[config.mk]
export PLATFORM = asap7
export DESIGN_NAME = framebuffer_writer
export DESIGN_NICKNAME = d
export VERILOG_FILES = /design/src/rtl/fb_pkg.sv /design/src/rtl/pixel_fifo.sv /design/src/rtl/framebuffer_writer.sv
export SDC_FILE = /design/constraint.sdc
export NUM_CORES = 1
export LEC_CHECK = 0
export ABC_CLOCK_PERIOD_IN_PS = 650
export BUFFER_PORTS_ARGS = -buffer_cell BUFx3_ASAP7_75t_R
export CAP_MARGIN = 25
export CORE_MARGIN = 3
export CORE_UTILIZATION = 50
export CORNER = TC
export DETAILED_ROUTE_END_ITERATION = 12
export PLACE_DENSITY = 0.7
export SLEW_MARGIN = 20
export SYNTH_ARGS = -nofsm -noshare
export SYNTH_HDL_FRONTEND = slang
export SYNTH_HIERARCHICAL = 1
export SYNTH_MINIMUM_KEEP_SIZE = 0
export SYNTH_SLANG_ARGS = --single-unit
[constraint.sdc]
# times in ps, capacitances in fF
create_clock -name clk -period 650 [get_ports clk]
set_input_delay 97.5 -clock clk [delete_from_list [all_inputs] [get_ports clk]]
set_output_delay 97.5 -clock clk [all_outputs]
set_load 1 [all_outputs]
[src/rtl/fb_pkg.sv]
// Shared framebuffer constants and types.
//
// Used by the framebuffer writer and by the drawing blocks (erase, sprite
// draw, score draw) that produce the pixel-plot stream. It holds the screen
// geometry, the field widths, the pixel record and the linear-address helper.
package fb_pkg;

  localparam int SCREEN_W = 160;
  localparam int SCREEN_H = 120;
  localparam int X_W      = 8;
  localparam int Y_W      = 7;
  localparam int ADDR_W   = 15;
  localparam int COLOR_W  = 3;

  typedef struct packed {
    logic [X_W-1:0]     x;
    logic [Y_W-1:0]     y;
    logic [COLOR_W-1:0] c;
  } pixel_t;

  // Linear address y*160 + x. 160 = 128 + 32, so two shifts and two adds
  // replace a multiplier. The result fits in 15 bits (max 119*160+159 = 19199).
  function automatic logic [ADDR_W-1:0] fb_addr(input logic [X_W-1:0] x,
                                                input logic [Y_W-1:0] y);
    logic [ADDR_W-1:0] x_ext;
    logic [ADDR_W-1:0] y_ext;
    x_ext = {{(ADDR_W-X_W){1'b0}}, x};
    y_ext = {{(ADDR_W-Y_W){1'b0}}, y};
    return (y_ext << 7) + (y_ext << 5) + x_ext;
  endfunction

endpackage

[src/rtl/pixel_fifo.sv]
// Synchronous FIFO of pixel_t records.
//
// Ports:
//   clk_i    - clock, all state updates on the rising edge
//   reset_i  - synchronous active-high reset; empties the FIFO
//   push_i   - write data_i at the tail (ignored when full)
//   data_i   - pixel to write
//   pop_i    - drop the head entry (ignored when empty)
//   data_o   - head entry, valid whenever empty_o is 0
//   full_o   - count == DEPTH
//   empty_o  - count == 0
//   count_o  - number of stored entries
//
// DEPTH must be a power of two, so the pointers wrap naturally.
module pixel_fifo
  import fb_pkg::*;
#(
  parameter int DEPTH = 4,
  localparam int PTR_W = $clog2(DEPTH),
  localparam int CNT_W = PTR_W + 1
) (
  input  logic             clk_i,
  input  logic             reset_i,
  input  logic             push_i,
  input  pixel_t           data_i,
  input  logic             pop_i,
  output pixel_t           data_o,
  output logic             full_o,
  output logic             empty_o,
  output logic [CNT_W-1:0] count_o
);

  pixel_t           mem_q [DEPTH];
  logic [PTR_W-1:0] wr_ptr_q, wr_ptr_d;
  logic [PTR_W-1:0] rd_ptr_q, rd_ptr_d;
  logic [CNT_W-1:0] count_q, count_d;
  logic             do_push, do_pop;

  assign full_o  = (count_q == CNT_W'(DEPTH));
  assign empty_o = (count_q == '0);
  assign count_o = count_q;
  assign data_o  = mem_q[rd_ptr_q];

  assign do_push = push_i && !full_o;
  assign do_pop  = pop_i && !empty_o;

  always_comb begin
    wr_ptr_d = wr_ptr_q;
    rd_ptr_d = rd_ptr_q;
    count_d  = count_q;
    if (do_push) wr_ptr_d = wr_ptr_q + 1'b1;
    if (do_pop)  rd_ptr_d = rd_ptr_q + 1'b1;
    // A simultaneous push and pop leaves the occupancy unchanged.
    case ({do_push, do_pop})
      2'b10:   count_d = count_q + 1'b1;
      2'b01:   count_d = count_q - 1'b1;
      default: count_d = count_q;
    endcase
  end

  always_ff @(posedge clk_i) begin
    if (reset_i) begin
      wr_ptr_q <= '0;
      rd_ptr_q <= '0;
      count_q  <= '0;
    end else begin
      wr_ptr_q <= wr_ptr_d;
      rd_ptr_q <= rd_ptr_d;
      count_q  <= count_d;
    end
  end

  // Storage carries no reset: an entry is only read after it was written.
  always_ff @(posedge clk_i) begin
    if (do_push) mem_q[wr_ptr_q] <= data_i;
  end

endmodule

[src/rtl/framebuffer_writer.sv]
// Framebuffer writer: receiving end of the pixel-plot stream.
//
// Pixels (x, y, colour) arrive over a valid/ready handshake and are buffered
// in a small FIFO. The head pixel is range-checked; on-screen pixels become a
// single-cycle write (mem_addr = y*160 + x, mem_data = colour) held in one
// output register stage with mem_ready back-pressure. Off-screen pixels are
// discarded and counted in a saturating 8-bit counter.
//
// Ports:
//   clk, reset          - clock and synchronous active-high reset
//   in_x, in_y, in_c    - incoming pixel column, row and colour
//   in_valid, in_ready  - input handshake (push when both high)
//   mem_addr, mem_data  - framebuffer write address and colour
//   mem_we, mem_ready   - write strobe and memory acceptance
//   idle                - FIFO empty and no pending write
//   drop_count          - saturating count of discarded off-screen pixels
//
// COLOR_W must equal fb_pkg::COLOR_W, since the buffered pixel record uses it.
module framebuffer_writer #(
  parameter int SCREEN_W   = 160,
  parameter int SCREEN_H   = 120,
  parameter int FIFO_DEPTH = 4,
  parameter int COLOR_W    = 3
) (
  input  logic               clk,
  input  logic               reset,
  input  logic [7:0]         in_x,
  input  logic [6:0]         in_y,
  input  logic [COLOR_W-1:0] in_c,
  input  logic               in_valid,
  output logic               in_ready,
  output logic [14:0]        mem_addr,
  output logic [COLOR_W-1:0] mem_data,
  output logic               mem_we,
  input  logic               mem_ready,
  output logic               idle,
  output logic [7:0]         drop_count
);
  import fb_pkg::*;

  localparam int CNT_W = $clog2(FIFO_DEPTH) + 1;
  localparam logic [X_W-1:0] X_LIMIT = X_W'(SCREEN_W);
  localparam logic [Y_W-1:0] Y_LIMIT = Y_W'(SCREEN_H);

  pixel_t             in_pix;
  pixel_t             head_pix;
  logic               fifo_full;
  logic               fifo_empty;
  logic [CNT_W-1:0]   fifo_count;
  logic               push;
  logic               pop;
  logic               adv;
  logic               on_screen;

  logic [ADDR_W-1:0]  addr_q, addr_d;
  logic [COLOR_W-1:0] data_q, data_d;
  logic               we_q, we_d;
  logic [7:0]         drop_q, drop_d;

  function automatic logic [7:0] sat_inc8(input logic [7:0] v);
    return (v == 8'hFF) ? v : v + 8'd1;
  endfunction

  assign in_pix = '{x: in_x, y: in_y, c: in_c};

  // in_ready depends only on registered occupancy (and reset), never on
  // mem_ready, so a full FIFO refuses input even on a cycle it also pops.
  assign in_ready = !reset && !fifo_full;
  assign push     = in_valid && in_ready;

  pixel_fifo #(
    .DEPTH(FIFO_DEPTH)
  ) u_fifo (
    .clk_i  (clk),
    .reset_i(reset),
    .push_i (push),
    .data_i (in_pix),
    .pop_i  (pop),
    .data_o (head_pix),
    .full_o (fifo_full),
    .empty_o(fifo_empty),
    .count_o(fifo_count)
  );

  // ---- FIFO head -> output register ----
  // The output stage advances when it holds no write or the memory takes it.
  // A pixel pushed into an empty FIFO is not bypassed; it is popped next edge.
  assign adv       = !we_q || mem_ready;
  assign pop       = adv && !fifo_empty;
  assign on_screen = (head_pix.x < X_LIMIT) && (head_pix.y < Y_LIMIT);

  always_comb begin
    addr_d = addr_q;
    data_d = data_q;
    we_d   = we_q;
    drop_d = drop_q;
    if (adv) begin
      if (!fifo_empty) begin
        if (on_screen) begin
          addr_d = fb_addr(head_pix.x, head_pix.y);
          data_d = head_pix.c;
          we_d   = 1'b1;
        end else begin
          we_d   = 1'b0;
          drop_d = sat_inc8(drop_q);
        end
      end else begin
        // Nothing to issue: address and data keep their last values.
        we_d = 1'b0;
      end
    end
  end

  always_ff @(posedge clk) begin
    if (reset) begin
      addr_q <= '0;
      data_q <= '0;
      we_q   <= 1'b0;
      drop_q <= '0;
    end else begin
      addr_q <= addr_d;
      data_q <= data_d;
      we_q   <= we_d;
      drop_q <= drop_d;
    end
  end

  // ---- outputs ----
  assign mem_addr   = addr_q;
  assign mem_data   = data_q;
  assign mem_we     = we_q;
  assign drop_count = drop_q;
  assign idle       = (fifo_count == '0) && !we_q;

endmodule
# Yosys cells after proc, flatten, opt, wreduce, memory -nomap -nowiden
# Memories as Yosys holds them, arrays and structs flattened. A register that Yosys moved wholly into a read port is not among the register bits.
# Cells that the tools add are included.
# classes
n_addsub	7
reduce_logical	16
n_bitwise	3
order_cmp	2
n_mux	7
eq_ne	4
# op_table
operator	n
14-bit by 12-bit adder with 15-bit output	1
15-bit by 8-bit adder with 15-bit output	1
8-bit by 1-bit adder with 8-bit output (second input constant)	1
8-bit == test (second input constant)	1
8-bit less-than comparator (second input constant)	1
1-bit logical AND	7
7-bit less-than comparator (second input constant)	1
3-bit case mux with 2 select lines	1
2-bit by 1-bit adder with 2-bit output (second input constant)	2
1-bit zero test	4
1-bit two-way mux	4
2-bit two-way mux	2
4-bit AND reduction	1
3-bit by 1-bit adder with 3-bit output (second input constant)	1
3-bit == test (second input constant)	1
3-bit zero test	1
1-bit inverter	3
3-bit AND reduction	1
3-bit by 1-bit subtractor with 3-bit output (second input constant)	1
2-bit by 1-bit == test with 1-bit output (second input constant)	1
2-bit == test (second input constant)	1
2-bit nonzero test	1
1-bit logical OR	1
# totals
wordCells	47
reg_bits	34
out_inout_bits	29
n_memories	1
ramBits	72
# memory_table
name	words	width	rd	rd_ports_with_merged_regs	wr	line_no	text
u_fifo.mem_q	4	18	1	1	1	pixel_fifo.sv:33	pixel_t mem_q [DEPTH];

# Depth between registers and ports, before layout
# Gate-level depths: netlist of run 1.
# depth
depth_word	7
mapped_depth	14
depth_no_buf	12

# Cells and area by module
# The synthesis of run 1 kept the hierarchy.
# by_module_without_submodules
module	cells_each	n_inst	area_per_inst_um2
pixel_fifo	445	1	55.010
framebuffer_writer	194	1	23.984

# Worst setup path after synthesis of run 1
# OpenSTA, ideal clock, no wires.
# synth_timing
path_kind	reg-to-reg
from	reg with a tool-made name
to	reg addr_q[11], in the netlist mem_addr[11]
setup_ps	19.0
setup_slack_ps	169.9
arrival_ps	461.1
path_stages_with_launch	14
path_buffers	2
path_cell_list	DFFHQNx1 > BUFx2 > BUFx3 > NAND2x1 > OA211x2 > AO21x1 > INVx1 > FAx1 > AND2x2 > FAx1 > NOR2x1 > AO221x1 > XOR2x2 > AO22x2
# synth_rtl
element	line_no	text
end signal: assignment	framebuffer_writer.sv:121	addr_q <= addr_d;
end: declaration	framebuffer_writer.sv:55	logic [ADDR_W-1:0] addr_q, addr_d;

==> results.json, run 1 <==
{
  "overflow": 0,
  "dpl.hpwl_mm": 1.053,
  "clock_skew_ps": 5.295,
  "clockBufferDepth": 2,
  "clockRootBuffer": "BUFx4",
  "synth-seq-cells": 108,
  "grt_pass1_wl_mm": 2.364,
  "irDropWorstVdd_uv": 1788,
  "cap_violations": 0,
  "path_class": "flop to flop",
  "whs_ps": 45.87,
  "setup_viol": 0,
  "start_kind": "flop",
  "required_ps": 705,
  "drtPass1Iterations": 3,
  "synth_area_um2": 78.99,
  "fin_cells": 759,
  "yosysWarnings": 33,
  "critPathBufInv": 2,
  "power-per-cell-area_nw_per_um2": 6972,
  "ys_seq_area_share_pct": 39.87,
  "placedCellCount": 743,
  "grt_pass1_vias": 4718,
  "die_w_um": 18.57,
  "io_pins": 51,
  "synthFlopType": "DFFHQNx1",
  "fp.dieH_um": 18.57,
  "syn_nets": 665,
  "area_delta_synth_final_pct": 7.310,
  "h-tree-depth": 3,
  "p_leak_nw": 75.87,
  "routed_via_density": 6.798,
  "status": "complete, no violations",
  "hold_depth": 2,
  "rsz0062_at_grt": "no",
  "cts_sinks": 108,
  "cts_tree": "built",
  "start_util_pct": 51.90,
  "cts_hold_buf": 0,
  "crit_chain": "BUFx6f, NAND2x1, OA211x2, AO21x1, FAx1, INVx1, AO32x1, AO221x1, XOR2x2, AO22x2",
  "drc": 0,
  "row_count": 45,
  "drt-initial-drc-count": 157,
  "synthArstFlopShare_pct": 0,
  "crit_fanout": 48,
  "fmax_mhz": 1819,
  "grt_max_degree": 49,
  "slew_viol_final": 0,
  "end_kind": "flop",
  "max_stage_delay_ps": 111,
  "path_depth": 10,
  "hp-class": "input port to flop",
  "crit_family": "compound AO/OA/AOI/OAI gates",
  "avgRoutedWirePerCell_um": 1.966,
  "slew_headroom_pct": 35.00,
  "synth_cell_types": 38,
  "fin_util_pct": 55.69,
  "grtUsageTotal_pct": 5.231,
  "post-route-period-util_pct": 84.60,
  "period_minus_slack_ps": 549.9,
  "rrSetupSlack_ps": 100,
  "antenna_cells_inserted": 0,
  "fillers": 812,
  "tns_ps": 0,
  "drive_gt1_share_pct": 30.04,
  "core_area_um2": 152.2,
  "cts-buffers-inserted": 9,
  "cp.arrival_ps": 605,
  "gp_congestion": 0.5302,
  "io_buffers": 50,
  "cts_resized": 0,
  "die_area_um2": 344.8,
  "slowest_stage": "DFFHQNx2",
  "ant_nets": 0,
  "rr_worst_depth": 10,
  "hold_viol_final": 0,
  "fin_nets": 690,
  "postCtsSetupRepairBufs": 0,
  "clk_latency_ps": 69,
  "p_total_mw": 0.5910,
  "tightest_slew_ps": 208.0,
  "clk_pin_slew_ps": 33,
  "synth_cells": 639,
  "routed-via-count": 5160,
  "syn_area_per_cell_um2": 0.1236,
  "routed_wirelength_mm": 1.492
}
metal layers:
| metal | vias to the layer above | track usage (%) | wire, um |
|---|---|---|---|
| M6 | 0 | 0 | 0 |
| M7 | - | 0 | 0 |
| M1 | 2127 | - | - |
| M4 | 33 | 1.855 | 124 |
| M3 | 234 | 9.741 | 671 |
| M2 | 2766 | 12.42 | 656 |
| M5 | 0 | 1.424 | 39 |
registers in the layout (all words and copies together), names as in the netlist, named ones only:
register / flops
drop_count: 8
mem_we: 1
mem_addr: 15
u_fifo/wr_ptr_q: 2
u_fifo/count_o: 3
mem_data: 3
u_fifo/rd_ptr_q: 2
u_fifo/mem_q: 72
cell usage after synthesis (4+ instances only):
| library cell | instances | area [um^2] |
|---|---|---|
| AND2x2 | 18 | 1.575 |
| AND3x1 | 47 | 4.112 |
| AO21x1 | 79 | 6.911 |
| AO21x2 | 18 | 1.837 |
| AOI21x1 | 4 | 0.4666 |
| BUFx2 | 19 | 1.385 |
| BUFx3 | 6 | 0.5249 |
| BUFx6f | 10 | 1.458 |
| DFFHQNx1 | 108 | 31.49 |
| FAx1 | 4 | 0.8165 |
| INVx1 | 101 | 4.418 |
| NAND2x1 | 41 | 3.587 |
| NOR2x1 | 52 | 4.549 |
| OA211x2 | 37 | 4.316 |
| OA21x2 | 24 | 2.449 |
| OR2x2 | 15 | 1.312 |
| OR3x1 | 7 | 0.6124 |
| OR4x1 | 5 | 0.5103 |
| XNOR2x2 | 6 | 0.9623 |
| XOR2x2 | 7 | 1.123 |
final timing paths:
| path | endpoint | start |
|---|---|---|
| max | mem_addr[11] | flop |
| max reg2reg | mem_addr[11] | flop |
| min reg2reg | mem_addr[13] | mem_addr[13] |
| min | u_fifo/mem_q[3][0] | in_c[0] |
per-stage QoR:
stage,worst slack (ps),area (um^2)
floorplan,169.9,78.99
global route,83.09,84.77
global placement,127.9,82.35
CTS,110.0,84.77
detailed placement,111.5,82.35
finish,100.1,84.77
cell families (layout without fill, tap and decap cells):
logic type / Yosys count / count (layout) / synth area share, %
compound gates: 173 / 173 / 22.26
buf+inv: 140 / 170 / 10.63
simple gates: 198 / 198 / 22.91
fa+ha+maj: 4 / 4 / 1.034
xor+xnor: 16 / 16 / 3.304
flops: 108 / 108 / 39.87
placed cells by master, fill, tap and decap left out, drive strengths merged:
cell type	count
AO221	2
AOI21	4
AND3	47
FA	4
BUF	67
AOI211	2
OA211	37
OR3	7
OA21	24
INV	103
NAND2	44
OR4	5
AND4	3
AO21	97
OR5	1
OR2	15
AND2	18
DFFHQN	108
OAI21	2
AO32	2
AND5	4
NAND3	1
NOR3	1
AOI22	1
XOR2	7
NOR2	52
AO22	1
AOI221	1
XNOR2	9
final cells by class:
class                           count  area [um^2]  share of cell area, %
Timing Repair Buffer               53        4.695                  5.538
Clock buffer                       14        2.231                  2.632
Inverter                          101        4.418                  5.212
Clock inverter                      2       0.1895                 0.2236
Multi-Input combinational cell    391        39.10                  46.13
Tap cell                           90        2.624                  3.096
Sequential cell                   108        31.51                  37.17
where the power goes:
group | switching (mW) | internal [mW]
sequential | 0.0226 | 0.254
clock | 0.0671 | 0.0694
combinational | 0.0778 | 0.100
No activity file was read; power rests on OpenSTA's default activity.
==> run 2: changes to the inputs <==
--- a/config.mk
+++ b/config.mk
@@ -5,14 +5,15 @@
 export SDC_FILE = /design/constraint.sdc
 export NUM_CORES = 1
 export LEC_CHECK = 0
-export ABC_CLOCK_PERIOD_IN_PS = 650
+export ABC_AREA = 1
+export ABC_CLOCK_PERIOD_IN_PS = 480
 export BUFFER_PORTS_ARGS = -buffer_cell BUFx3_ASAP7_75t_R
 export CAP_MARGIN = 25
 export CORE_MARGIN = 3
 export CORE_UTILIZATION = 50
 export CORNER = TC
 export DETAILED_ROUTE_END_ITERATION = 12
-export PLACE_DENSITY = 0.7
+export PLACE_DENSITY = 0.73
 export SLEW_MARGIN = 20
 export SYNTH_ARGS = -nofsm -noshare
 export SYNTH_HDL_FRONTEND = slang
==> constraint.sdc (replaced) <==
# times in ps, capacitances in fF
create_clock -name clk -period 480 [get_ports clk]
set_input_delay 72 -clock clk [delete_from_list [all_inputs] [get_ports clk]]
set_output_delay 72 -clock clk [all_outputs]
set_load 1 [all_outputs]
==> run 2 against run 1 <==
Core utilization is 0.66 points lower; global-route usage decreased by 0.18 points; clock skew shrank 0.49 ps; sequential share of layout area fell by 0.70 points; total power is 77% higher.
==> results.json, run 2 <==
{
  "postCtsSetupRepairBufs": 0,
  "routed_via_density": 6.563,
  "clockRootBuffer": "BUFx4",
  "whs_ps": 22.78,
  "fp.dieH_um": 18.69,
  "synth_area_leaders": "DFFHQNx1 39%, AOI21x1 13%, NOR2x1 10%",
  "worstHoldStart": "in_x[6]",
  "cts_tree": "built",
  "tns_ps": 0,
  "routed_wirelength_mm": 1.382,
  "p_leak_nw": 76.94,
  "die_area_um2": 349.4,
  "yosysWarnings": 33,
  "grt_max_degree": 38,
  "irDropWorstVdd_uv": 3215,
  "row_count": 46,
  "rr_worst_depth": 14,
  "hold_viol_final": 0,
  "required_ps": 536,
  "fmax_mhz": 2186,
  "global_route.usage.m2_pct": 11.40,
  "start_kind": "flop",
  "syn_area_per_cell_um2": 0.1325,
  "end_kind": "flop",
  "seqCellArea_um2": 31.49,
  "cts-buffers-inserted": 9,
  "clock_skew_ps": 4.810,
  "avgRoutedWirePerCell_um": 1.843,
  "gp_congestion": 0.5317,
  "power-per-cell-area_nw_per_um2": 12100,
  "tightest_slew_ps": 169.9,
  "ant_nets": 0,
  "synth-seq-cells": 108,
  "multiInputGateArea_um2": 41.52,
  "status": "complete, no violations",
  "slew_viol_final": 0,
  "grtUsageTotal_pct": 5.049,
  "cts_sinks": 108,
  "grt_busiest_layer": "M2",
  "clk_pin_slew_ps": 32,
  "final_common_cell": "DFFHQNx1",
  "ys_seq_area_share_pct": 39.10,
  "cp.arrival_ps": 514,
  "io_pins": 51,
  "hp-class": "input port to flop",
  "clockBufferDepth": 2,
  "grt_pass1_vias": 4715,
  "synth_area_um2": 80.54,
  "regMostFlops": "u_fifo/mem_q",
  "placedCellCount": 733,
  "rr_endpoint": "mem_addr[11]",
  "slew_headroom_pct": 46.92,
  "grtUsagem3_pct": 9.337,
  "synthFlopType": "DFFHQNx1",
  "m4_usage_pct": 1.803,
  "drc": 0,
  "fillers": 813,
  "rsz0062_at_grt": "no",
  "synth_area_leader_cell": "DFFHQNx1",
  "period_minus_slack_ps": 457.4,
  "drt-initial-drc-count": 75,
  "fin_cells": 750,
  "drive_gt1_share_pct": 24.01,
  "synth_top_area_share_pct": 39.10,
  "synth_cell_types": 28,
  "clk_latency_ps": 68,
  "syn_nets": 634,
  "drtPass1Iterations": 4,
  "h-tree-depth": 3,
  "antenna_cells_inserted": 0,
  "post-synth-top-count-cell": "DFFHQNx1",
  "core_area_um2": 156.9,
  "area_delta_synth_final_pct": 7.223,
  "io_buffers": 50,
  "grt_pass1_wl_mm": 2.307,
  "synth_cells": 608,
  "whs_endpoint": "u_fifo/mem_q[2][16]",
  "synth_common_cells": "108 x DFFHQNx1, 92 x NOR2x1, 90 x AOI21x1, 83 x AO21x1, 54 x INVx1",
  "path_class": "flop to flop",
  "cts_hold_buf": 0,
  "setup_viol": 0,
  "rrSetupSlack_ps": 23,
  "crit_fanout": 8,
  "overflow": 0,
  "hold_depth": 3,
  "p_total_mw": 1.045,
  "cts_resized": 0,
  "final_cell_mix": "108 x DFFHQNx1, 92 x NOR2x1, 90 x AOI21x1, 83 x AO21x1, 66 x BUFx3",
  "fin_nets": 679,
  "die_w_um": 18.69,
  "start_util_pct": 51.32,
  "post-route-period-util_pct": 95.29,
  "largest_reg_flops": 72,
  "dpl.hpwl_mm": 1.062,
  "cap_violations": 0,
  "routed-via-count": 4922,
  "synthArstFlopShare_pct": 0
}
==> run 2: worst max path at each step <==
stage	startpoint	endpoint	slack, ps	cells after the start
final	flop	mem_addr[11]	23	14
after floorplan	flop	mem_addr[11]	0.1	16
after CTS	flop	mem_addr[11]	14	14
after global placement	flop	mem_addr[11]	26	14
after global routing	flop	mem_addr[11]	0.6	14
after detailed placement	flop	mem_addr[11]	15	14
==> run 2: cell type report <==
cell class | count | share of cell area, %
timing repair buffer | 67 | 6.855
sequential | 108 | 36.47
multi-input combinational | 410 | 48.08
inverter | 57 | 3.039
tap | 92 | 3.107
clock inverter | 4 | 0.5065
clock buffer | 12 | 1.942
==> run 2: kinds of logic after synthesis <==
kind of cell / after synthesis / share of synthesized area [%]
buf+inv: 90 / 9.341
simple gates: 163 / 18.14
compound gates: 227 / 29.22
xor+xnor: 16 / 3.186
flops: 108 / 39.10
fa+ha+maj: 4 / 1.014
==> run 2: per-layer routing <==
metal  up-vias  routed length, um
M7           -                  0
M6           0                  0
M5           2                 68
M4          42                 88
M3         157                631
M2        2658                594
M1        2063                  -
==> run 2: power breakdown <==
group | switching [mW] | total, mW | leakage, nW | internal [mW]
clock | 0.0928 | 0.166 | 2.80 | 0.0729
sequential | 0.0386 | 0.400 | 23.9 | 0.361
combinational | 0.252 | 0.480 | 50.2 | 0.227
==> run 2: stage by stage <==
step / instance area (um^2) / worst slack [ps] / util, %
6_report: 86.36 / 22.62 / 55.03
5_1_grt: 86.36 / 0.6203 / 55.03
4_1_cts: 86.27 / 13.85 / 54.97
3_5_place_dp: 84.16 / 14.83 / 53.62
3_3_place_gp: 84.16 / 25.93 / 53.62
2_1_floorplan: 80.60 / 0.1161 / -
==> run 2: critical path, cell delays in order, from the launching register on <==
cell and delay [ps]:
DFFHQNx1 63, INVx1 32, AO21x1 30, AO21x1 23, NAND2x1 15, INVx1 15, FAx1 79, INVx1 21
NOR2x1 19, FAx1 38, NOR2x1 25, OAI21x1 17, NAND2x1 14, XOR2x2 34, OA21x2 20
==> run 3: changes to the inputs <==
==> constraint.sdc (replaced) <==
# times in ps, capacitances in fF
create_clock -name clk -period 480 [get_ports clk]
set_input_delay 96 -clock clk [delete_from_list [all_inputs] [get_ports clk]]
set_output_delay 96 -clock clk [all_outputs]
set_load 1 [all_outputs]
==> run 3 against run 2 <==
Sequential power barely moved; non-clock buffer count grew 1; final cell count rose by 0.13%; core utilization did not move; sequential share of layout area unchanged; register-to-register slack gained 3 ps.
==> results.json, run 3 (synthesis results as in run 2) <==
{
  "status": "complete, no violations",
  "hp-class": "input port to flop",
  "regMostFlops": "u_fifo/mem_q",
  "routed_via_density": 6.559,
  "clockBufferDepth": 2,
  "antenna_cells_inserted": 0,
  "drt-initial-drc-count": 82,
  "final_common_cell": "DFFHQNx1",
  "crit_fanout": 15,
  "slew_headroom_pct": 51.24,
  "power.internal_mw": 0.6634,
  "clock_skew_ps": 4.782,
  "irDropWorstVdd_uv": 2979,
  "slowest_stage": "FAx1",
  "grtUsageTotal_pct": 5.066,
  "drtPass1Iterations": 4,
  "area_delta_synth_final_pct": 7.223,
  "cts_hold_buf": 0,
  "avgRoutedWirePerCell_um": 1.891,
  "period_minus_slack_ps": 453.9,
  "m4_length_um": 105,
  "end_kind": "flop",
  "dr_wl_m3_um": 671,
  "cts-buffers-inserted": 9,
  "drc": 0,
  "fmax_mhz": 2203,
  "cts_sinks": 108,
  "whs_ps": 45.75,
  "gp_congestion": 0.5474,
  "row_count": 46,
  "wl_m2_um": 595,
  "dpl.hpwl_mm": 1.090,
  "cts_tree": "built",
  "power-per-cell-area_nw_per_um2": 12090,
  "setup_viol": 0,
  "largest_reg_flops": 72,
  "cp.arrival_ps": 510,
  "start_util_pct": 51.32,
  "p_leak_nw": 76.98,
  "clk_pin_slew_ps": 30,
  "start_kind": "flop",
  "critPathBufInv": 3,
  "clk_latency_ps": 67,
  "overflow": 0,
  "clockRootBuffer": "BUFx4",
  "tightest_slew_ps": 156.0,
  "required_ps": 537,
  "global_route.usage.m2_pct": 11.31,
  "hold_viol_final": 0,
  "tns_ps": 0,
  "grt_busiest_layer": "M2",
  "max_stage_delay_ps": 72,
  "io_buffers": 50,
  "crit_family": "adder cells",
  "drive_gt1_share_pct": 24.13,
  "fin_nets": 680,
  "io_pins": 51,
  "cap_violations": 0,
  "die_w_um": 18.69,
  "power.clock.fraction_pct": 15.3,
  "grt_pass1_vias": 4725,
  "grtUsagem3_pct": 9.757,
  "rsz0062_at_grt": "no",
  "m4_usage_pct": 1.792,
  "p_sw_share_pct": 36.43,
  "final_cell_mix": "108 x DFFHQNx1, 92 x NOR2x1, 90 x AOI21x1, 83 x AO21x1, 66 x BUFx3",
  "post-route-period-util_pct": 94.57,
  "grt_pass1_wl_mm": 2.310,
  "die_area_um2": 349.4,
  "h-tree-depth": 3,
  "fp.dieH_um": 18.69,
  "cts_resized": 0,
  "ant_nets": 0,
  "routed_wirelength_mm": 1.420,
  "grt_max_degree": 38,
  "slew_viol_final": 0,
  "crit_chain": "INVx3, AO21x1, AO21x1, NAND2x1, INVx1, FAx1, INVx1, NOR2x1, FAx1, NOR2x1, OAI21x1, NAND2x1, XOR2x2, OA21x2",
  "routed-via-count": 4926,
  "seq_power_share_pct": 38.4,
  "comb_power_share_pct": 46.4,
  "p_sw_mw": 0.3802,
  "path_class": "flop to flop",
  "core_area_um2": 156.9
}
run 3: worst reg2reg max path, delay by kind of cell (launching register included):
family	cells	stage delay [ps]
adders and majority gates	2	111
AOI/OAI and AO/OA	4	90
and+or+nand+nor	4	74
DFF	1	72
buffers and inverters	3	64
xor gates and xnor gates	1	33
run 3: path summary, 6_finish.rpt:
path | start | endpoint | slack, ps | cells after the start
max | flop | mem_addr[11] | 26 | 14
min | reset | mem_addr[13] | 46 | 2
max reg2reg | flop | mem_addr[11] | 26 | 14
min reg2reg | u_fifo/mem_q[3][12] | u_fifo/mem_q[3][12] | 51 | 1
run 3: metal layers:
metal	up-vias	part of all wire, %
M1	2065	-
M2	2630	42
M3	188	47
M4	43	7.4
M6	0	0
M7	-	0
M5	0	3.3
run 3: cell type report:
cell class | count | area [um^2]
Clock buffer | 14 | 1.823
Clock inverter | 2 | 0.1458
Fill cell | 842 | 70.58
Inverter | 57 | 2.624
Multi-Input combinational cell | 410 | 41.52
Sequential cell | 108 | 31.49
Tap cell | 92 | 2.683
Timing Repair Buffer | 68 | 6.065
run 3: power by group through the flow:
stage / clock network (mW) / logic (mW) / registers [mW]
2_1_floorplan: 0 / 0.413 / 0.407
3_3_place_gp: 0 / 0.476 / 0.412
3_5_place_dp: 0 / 0.484 / 0.413
4_1_cts: 0.161 / 0.484 / 0.401
5_1_grt: 0.170 / 0.511 / 0.404
6_report: 0.160 / 0.484 / 0.400
run 3: what timing repair did:
action                                 CTS  global route
setup buffers                            0             2
endpoints found under the hold margin    0             0
setup endpoints to repair                0             2
run 3: stage by stage:
| stage | utilization, % | cell area [um^2] | total power, mW | cells | setup slack, ps |
|---|---|---|---|---|---|
| finish | 55.03 | 86.36 | 1.044 | 751 | 26.06 |
| floorplan | - | 80.60 | 0.8197 | 608 | 0.1161 |
| global route | 55.03 | 86.36 | 1.085 | 751 | 1.673 |
| detailed placement | 53.66 | 84.21 | 0.8965 | 733 | 12.97 |
| global placement | 53.66 | 84.21 | 0.8877 | 733 | 22.95 |
| CTS | 54.91 | 86.18 | 1.046 | 749 | 12.05 |
